==> src/rtl/hazard_stall_ctrl_if.sv <==
// hazard_stall_ctrl_if: ID/EX/MEM hazard inputs and stall/flush/freeze outputs of the sequencing controller
interface hazard_stall_ctrl_if #(parameter int CNT_W = 16);
  logic forwardEn, idValid, twoSrc, exWbEn, exMemRead, memWbEn, memReq, memReady, branchTaken;
  logic [3:0] src1, src2, exDest, memDest;
  logic hazard, freeze, flush, memError;
  logic [CNT_W-1:0] stallCnt;
  modport master (
    output forwardEn, idValid, twoSrc, exWbEn, exMemRead, memWbEn, memReq, memReady, branchTaken,
    output src1, src2, exDest, memDest,
    input hazard, freeze, flush, memError, stallCnt
  );
  modport slave (
    input forwardEn, idValid, twoSrc, exWbEn, exMemRead, memWbEn, memReq, memReady, branchTaken,
    input src1, src2, exDest, memDest,
    output hazard, freeze, flush, memError, stallCnt
  );
endinterface

==> src/rtl/hazard_stall_ctrl.sv <==
// hazard_stall_ctrl: pipeline hold/bubble, SRAM-wait freeze with watchdog abort, and flush control
module hazard_stall_ctrl #(
  parameter int TIMEOUT = 64,
  parameter int CNT_W = 16
) (
  input logic clk,
  input logic rst,
  hazard_stall_ctrl_if.slave bus
);
  localparam int WD_W = (TIMEOUT > 2) ? $clog2(TIMEOUT) : 1;
  typedef enum logic [1:0] {IDLE, BUSY, ABORT} state_t;
  state_t state;
  logic [WD_W-1:0] wd_cnt;
  logic [CNT_W-1:0] stall_cnt;
  logic mem_error, m1, m2, n1, n2, raw, freeze, hazard;
  always_comb begin
    m1 = bus.exWbEn && bus.exDest == bus.src1;
    m2 = bus.twoSrc && bus.exWbEn && bus.exDest == bus.src2;
    n1 = bus.memWbEn && bus.memDest == bus.src1;
    n2 = bus.twoSrc && bus.memWbEn && bus.memDest == bus.src2;
    raw = bus.idValid && (bus.forwardEn ? bus.exMemRead && (m1 || m2) : (m1 || m2 || n1 || n2));
    // the abort cycle releases the pipe even if memReq is still held
    freeze = rst && bus.memReq && !bus.memReady && state != ABORT;
    hazard = raw && !freeze;
  end
  assign bus.hazard = hazard;
  assign bus.freeze = freeze;
  assign bus.flush = bus.branchTaken && !freeze;
  assign bus.memError = mem_error;
  assign bus.stallCnt = stall_cnt;
  always_ff @(posedge clk or negedge rst) begin
    if (!rst) begin
      state <= IDLE;
      wd_cnt <= '0;
      mem_error <= 1'b0;
      stall_cnt <= '0;
    end else begin
      if ((hazard || freeze) && stall_cnt != '1) stall_cnt <= stall_cnt + 1'b1;
      case (state)
        IDLE: if (bus.memReq && !bus.memReady) begin
          state <= BUSY;
          wd_cnt <= '0;
        end
        BUSY: if (!bus.memReq || bus.memReady) state <= IDLE;
          else if (wd_cnt == WD_W'(TIMEOUT - 1)) state <= ABORT;
          else wd_cnt <= wd_cnt + 1'b1;
        default: begin
          state <= IDLE;
          mem_error <= 1'b1;
        end
      endcase
    end
  end
endmodule

==> src/flat_wrapper.sv <==
// flat-port wrapper written by rule: the top's interface ports become plain ports
module hazard_stall_ctrl_flat 
#(
  parameter int TIMEOUT = 64,
  parameter int CNT_W = 16
)
  (clk, rst, bus_forwardEn, bus_idValid, bus_twoSrc, bus_exWbEn, bus_exMemRead, bus_memWbEn, bus_memReq, bus_memReady, bus_branchTaken, bus_src1, bus_src2, bus_exDest, bus_memDest, bus_hazard, bus_freeze, bus_flush, bus_memError, bus_stallCnt);
  hazard_stall_ctrl_if #(.CNT_W(CNT_W)) bus_i ();
  input logic clk;
  input logic rst;
  input wire logic [$bits(bus_i.forwardEn)-1:0] bus_forwardEn;
  input wire logic [$bits(bus_i.idValid)-1:0] bus_idValid;
  input wire logic [$bits(bus_i.twoSrc)-1:0] bus_twoSrc;
  input wire logic [$bits(bus_i.exWbEn)-1:0] bus_exWbEn;
  input wire logic [$bits(bus_i.exMemRead)-1:0] bus_exMemRead;
  input wire logic [$bits(bus_i.memWbEn)-1:0] bus_memWbEn;
  input wire logic [$bits(bus_i.memReq)-1:0] bus_memReq;
  input wire logic [$bits(bus_i.memReady)-1:0] bus_memReady;
  input wire logic [$bits(bus_i.branchTaken)-1:0] bus_branchTaken;
  input wire logic [$bits(bus_i.src1)-1:0] bus_src1;
  input wire logic [$bits(bus_i.src2)-1:0] bus_src2;
  input wire logic [$bits(bus_i.exDest)-1:0] bus_exDest;
  input wire logic [$bits(bus_i.memDest)-1:0] bus_memDest;
  output wire logic [$bits(bus_i.hazard)-1:0] bus_hazard;
  output wire logic [$bits(bus_i.freeze)-1:0] bus_freeze;
  output wire logic [$bits(bus_i.flush)-1:0] bus_flush;
  output wire logic [$bits(bus_i.memError)-1:0] bus_memError;
  output wire logic [$bits(bus_i.stallCnt)-1:0] bus_stallCnt;
  assign bus_i.forwardEn = bus_forwardEn;
  assign bus_i.idValid = bus_idValid;
  assign bus_i.twoSrc = bus_twoSrc;
  assign bus_i.exWbEn = bus_exWbEn;
  assign bus_i.exMemRead = bus_exMemRead;
  assign bus_i.memWbEn = bus_memWbEn;
  assign bus_i.memReq = bus_memReq;
  assign bus_i.memReady = bus_memReady;
  assign bus_i.branchTaken = bus_branchTaken;
  assign bus_i.src1 = bus_src1;
  assign bus_i.src2 = bus_src2;
  assign bus_i.exDest = bus_exDest;
  assign bus_i.memDest = bus_memDest;
  assign bus_hazard = bus_i.hazard;
  assign bus_freeze = bus_i.freeze;
  assign bus_flush = bus_i.flush;
  assign bus_memError = bus_i.memError;
  assign bus_stallCnt = bus_i.stallCnt;
  hazard_stall_ctrl #(.TIMEOUT(TIMEOUT), .CNT_W(CNT_W)) u_core (.clk(clk), .rst(rst), .bus(bus_i));
endmodule
==> config.mk <==
export PLATFORM = ihp-sg13g2
export DESIGN_NAME = hazard_stall_ctrl_flat
export DESIGN_NICKNAME = d
export VERILOG_FILES = /design/src/rtl/hazard_stall_ctrl_if.sv /design/src/rtl/hazard_stall_ctrl.sv /design/src/flat_wrapper.sv
export SDC_FILE = /design/constraint.sdc
export NUM_CORES = 1
export LEC_CHECK = 0
export ABC_AREA = 0
export BUFFER_PORTS_ARGS = -buffer_cell sg13g2_buf_4
export CAP_MARGIN = 15
export CORE_AREA = 18 18 91 94
export CTS_CLUSTER_SIZE = 7
export DETAILED_ROUTE_END_ITERATION = 8
export DIE_AREA = 0 0 109 112
export GPL_TIMING_DRIVEN = 0
export PLACE_DENSITY = 0.83
export SLEW_MARGIN = 15
export SYNTH_ARGS = -nofsm -noshare
export SYNTH_HDL_FRONTEND = slang
export SYNTH_SLANG_ARGS = --single-unit
export TNS_END_PERCENT = 10
==> constraint.sdc <==
create_clock -name clk -period 3.4 [get_ports clk]
set_input_delay 0.34 -clock clk [delete_from_list [all_inputs] [get_ports clk]]
set_output_delay 0.34 -clock clk [all_outputs]
set_load 0.02 [all_outputs]
# --- Yosys cells after proc, flatten, opt, wreduce, memory -nomap -nowiden ---
# Cells that the tools add are included.
totals:
  register_bits: 25
  ram_bits: 0
  output_inout_bits: 20
  wordCells: 55
  memories: 0
  latch_bits: 0
  in_bits: 27
  mem_bits_ro: 0
classes:
  bitwise: 0
  order_cmp: 0
  add_sub_neg: 2
  mux: 9
  div_mod_pow: 0
  reduce_logical: 28
  shift: 0
  mul: 0
  eq_ne: 12
ops:
  columns: ["operator", "n"]
  rows:
  - ["2-to-1 mux 6 bit", 3]
  - ["adder 16 x 1 -> 16 bit, second input constant", 1]
  - ["== test 4 bit", 4]
  - ["inequality test 16 bit, second input constant", 1]
  - ["logical AND 1 bit", 15]
  - ["one-hot mux 6 bit (2 select lines)", 1]
  - ["adder 6 x 1 -> 6 bit, second input constant", 1]
  - ["== test 6 bit, second input constant", 1]
  - ["2-to-1 mux 2 bit", 3]
  - ["inequality test 2 bit, second input constant", 3]
  - ["logical OR 1 bit", 5]
  - ["one-hot mux 2 bit (2 select lines)", 1]
  - ["AND reduction 4 bit", 1]
  - ["logical NOT 1 bit", 3]
  - ["inequality test 3 x 1 -> 1 bit, second input constant", 1]
  - ["== test 2 x 1 -> 1 bit, second input constant", 1]
  - ["logical NOT 2 bit", 1]
  - ["inequality test 2 x 1 -> 1 bit, second input constant", 1]
  - ["AND reduction 2 bit", 1]
  - ["nonzero test 2 bit", 1]
  - ["OR reduction 2 bit", 1]
  - ["2-to-1 mux 1 bit", 1]

# --- Longest topological paths before layout ---
depth:
  word_depth: 10
  ltp_mapped: 9
  ltp_nobuf: 7

# --- Worst setup path after synthesis ---
# No wires, ideal clock.
synth_timing:
  path_type: "flip-flop to flip-flop"
  start: "reg u_core.stall_cnt[1] (netlist: u_core.bus.stallCnt[1])"
  end: "reg u_core.stall_cnt[3] (netlist: u_core.bus.stallCnt[3])"
  setup_time_ns: 0.128
  stages_incl_launch_ff: 10
  slack_ns: 1.974
  arrival_time_ns: 1.298
  period_less_slack_ns: 1.426
  required_time_ns: 3.272
  path_buffers: 2
  cell_sequence: "dfrbpq_1 > and4_2 > and4_1 > buf_8 > and3_2 > nor2b_2 > a21oi_2 > buf_8 > nand4_1 > xnor2_1"
synth_via:
  elab_chain_len: 2
  word_cells_on_any_way: 3
  classes_between: "1 x add/sub; 1 x eq/ne; 1 x reduce/logical"
synth_lines:
  columns: ["element", "line_no", "rtl"]
  rows:
  - ["start: declaration", "hazard_stall_ctrl.sv:14", "logic [CNT_W-1:0] stall_cnt;"]
  - ["start signal: assignment", "hazard_stall_ctrl.sv:38", "if ((hazard || freeze) && stall_cnt != '1) stall_cnt <= stall_cnt + 1'b1;"]
  - ["parallel branches: the longest is 2 deep, another holds adder 16 x 1 -> 16 bit", null, null]
# Parallel ways; which one is timed is not known.
# A chain may end at the register's enable or synchronous reset.

# --- Final worst setup path ---
layout_timing:
  start: "reg u_core.stall_cnt[0] (netlist: u_core.bus.stallCnt[0])"
  end: "reg u_core.stall_cnt[3] (netlist: u_core.bus.stallCnt[3])"
# The elaborated chain is that of the path after synthesis.

==> flow_summary_export.csv <==
group,metric,value,unit
power,p_per_area,210.4,nW/um^2
global_route,overflow,0,
sta,slew_headroom,89.95,%
synth,ys_ff_latch,25,
finish,n_fill_cell,266,
global_route,grt_pass1_wl,8.107,mm
routing,drt-initial-drc-count,75,
hold_path,hold_depth,2,
die,dieArea,12210,sq um
sta,skew,1.895,ps
setup_path,crit_path_end_kind,"flip-flop",
job,max_cap_viol_count,0,
die,die_w,109,um
clock_network,htreeDepth,2,
global_route,antenna_found_initial,0,
clock_network,cts_tree,"done",
synth,yosys_warnings,1,
synth,synth_top_area_share,48.29,%
sta,max_freq,599.9,MHz
sta,fin_crit,1667,ps
synth,synth_area_per_cell,17.02,sq um
synth,post-synth-top-count-cell,"dfrbpq_1",
synth,synth_cells,149,
clock_network,worstSkewPairLatency,190,ps
sta,hold_viol_final,0,
setup_path,crit_fanout,8,
sta,drv_fanout,0,
synth,synth_area_leaders,"dfrbpq_1 (48%), xor2_1 (9.7%), xnor2_1 (4.6%)",
power,ir_drop,3786,uV
global_route,grt_pass1_vias,1268,
die,taps,0,
sta,tightest_slew,252.0,ps
finish,diodes,0,
clock_network,clockBufferDepth,2,
finish,nets,234,
routing,wl_per_cell,23.93,um
sta,period_share,49.03,%
place,place_congestion,0.5208,
power,p_leak,0.1405,uW
synth,ys_top_cells_by_count,"dfrbpq_1 (25), xor2_1 (17), inv_1 (13), nand2_1 (12), o21ai_1 (12)",
finish,drive_gt1_share,27.88,%
place,dpl.cell_count,200,
status,status,"finished clean",
clock_network,cts_hold_buffers,0,
hold_path,hold_class,"flip-flop to flip-flop",
die,core_area,5206,sq um
routing,detail-route-antenna-nets,0,
place,dp_hpwl,4.244,mm
routing,wl_metal3,1.913,mm
die,start_util,48.73,%
routing,wl_metal4,55,um
setup_path,r2r_cells,10,
finish,synthToLayoutAreaGrowth,31.26,%
clock_network,clk_pin_slew,50,ps
synth,synth_area,2537,sq um
sta,rsz0062_at_grt,"no",
routing,drtPass1Iterations,4,
global_route,track_usage,6.019,%
routing,wl_metal2,3.008,mm
clock_network,cts.sinks,25,
setup_path,start_kind,"flip-flop",
clock_network,cts_buffers,5,
synth,synth_nets,176,
routing,via_per_inst,5.707,
synth,yosysSeqAreaShare,48.29,%
die,ios,47,
place,port_buffers,46,
synth,yosysUniqueCellTypes,26,
sta,setup_tns,0,ps
global_route,grt_max_degree,9,
sta,slew_viol_final,0,
setup_path,cp.arrival,1740,ps
routing,routed_wl,4.977,mm
sta,hold_slack,296.2,ps
synth,synth-main-ff-cell,"dfrbpq_1",
routing,drc,0,
setup_path,crit_required,3470,ps
die,die_h,112,um
setup_path,crit_type,"flip-flop to flip-flop",
routing,vias,1187,
clock_network,post_cts_resized,0,
clock_network,cts_setup_buffers,0,
sta,finalSetupViolations,0,
routing,topRoutingLayerUsed,"Metal4",
finish,final_cells,208,
die,rows,19,
clock_network,cts-root-buf,"buf_4",
synth,yosysTopAreaCell,"dfrbpq_1",
final timing paths:
check	start	to	slack, ps
setup / recovery	u_core.bus.stallCnt[0]	u_core.bus.stallCnt[3]	1730
hold / removal	u_core.wd_cnt[5]	u_core.wd_cnt[5]	300
setup reg to reg	u_core.bus.stallCnt[0]	u_core.bus.stallCnt[3]	1730
hold reg to reg	u_core.wd_cnt[5]	u_core.wd_cnt[5]	300
max in group asynchronous	rst	u_core.bus.stallCnt[1]	2590
min in group asynchronous	rst	u_core.wd_cnt[3]	470
critical path, cell delays in order (launching register included):
cell	delay, ps
dfrbpq_1	250
and4_2	220
and4_1	190
buf_8	90
and3_2	160
nor2b_2	140
a21oi_2	60
buf_8	100
buf_1	150
nand4_1	90
xnor2_1	90
state kept, by name (all words and copies together) (netlist names):
register and count:
u_core.bus.stallCnt 16, u_core.wd_cnt 6, u_core.state 2, u_core.bus.memError 1
layer usage:
metal	up-vias	global-route usage, %
Metal1	644	-
Metal2	525	17.10
Metal3	18	8.319
Metal4	0	0
Metal5	-	0
report_power, final:
| group | total [uW] | switching [uW] | internal, uW |
|---|---|---|---|
| Sequential | 462 | 26.5 | 435 |
| Combinational | 119 | 52.4 | 66.7 |
| Clock | 120 | 62.5 | 57.0 |
| Total | 701 | 141 | 559 |
cell type report:
class	count	area, sq um	area share [%]
inverter	13	70.76	2.125
clock buffer	5	72.58	2.180
sequential	25	1225	36.78
timing repair buffer	51	704.0	21.14
multi-input combinational	109	1194	35.86
clock inverter	3	16.33	0.4905
buffer	2	47.17	1.417
through the flow:
step,power [uW],util [%],worst slack [ps],cell area (sq um)
final,700.6,63.96,1733,3329
after global routing,730.4,63.96,1607,3329
after detailed placement,587.2,62.25,1605,3241
after CTS,704.9,63.96,1732,3329
after global placement,579.6,61.55,1868,3204
after floorplan,513.2,-,1974,2537
cell families (layout without fill, tap and decap cells):
family	Yosys count	after routing	synth area share [%]
xor+xnor	25	25	14.31
mux	4	4	2.861
compound gates	20	20	8.006
flops	25	25	48.29
simple gates	60	60	21.89
buf+inv	15	74	4.650
layout by cell type (no fill, tap or decap):
master | Yosys | routed
and4_1 | 1 | 1
buf_1 | 0 | 5
a21oi_1 | 1 | 1
buf_4 | 0 | 51
nor2_1 | 7 | 7
inv_1 | 13 | 16
a21oi_2 | 2 | 2
nand2b_1 | 4 | 4
nand3_1 | 11 | 11
buf_8 | 2 | 2
or2_1 | 2 | 2
nor4_1 | 3 | 3
and3_1 | 3 | 3
a21o_1 | 1 | 1
xor2_1 | 17 | 17
and2_1 | 2 | 2
a22oi_1 | 4 | 4
and4_2 | 1 | 1
nor2b_1 | 3 | 3
xnor2_1 | 8 | 8
mux2_1 | 4 | 4
nand2_1 | 12 | 12
nand4_1 | 5 | 5
and3_2 | 1 | 1
o21ai_1 | 12 | 12
dfrbpq_1 | 25 | 25
nor2b_2 | 1 | 1
nor3_1 | 4 | 4
(Power assumes the default switching activity.)
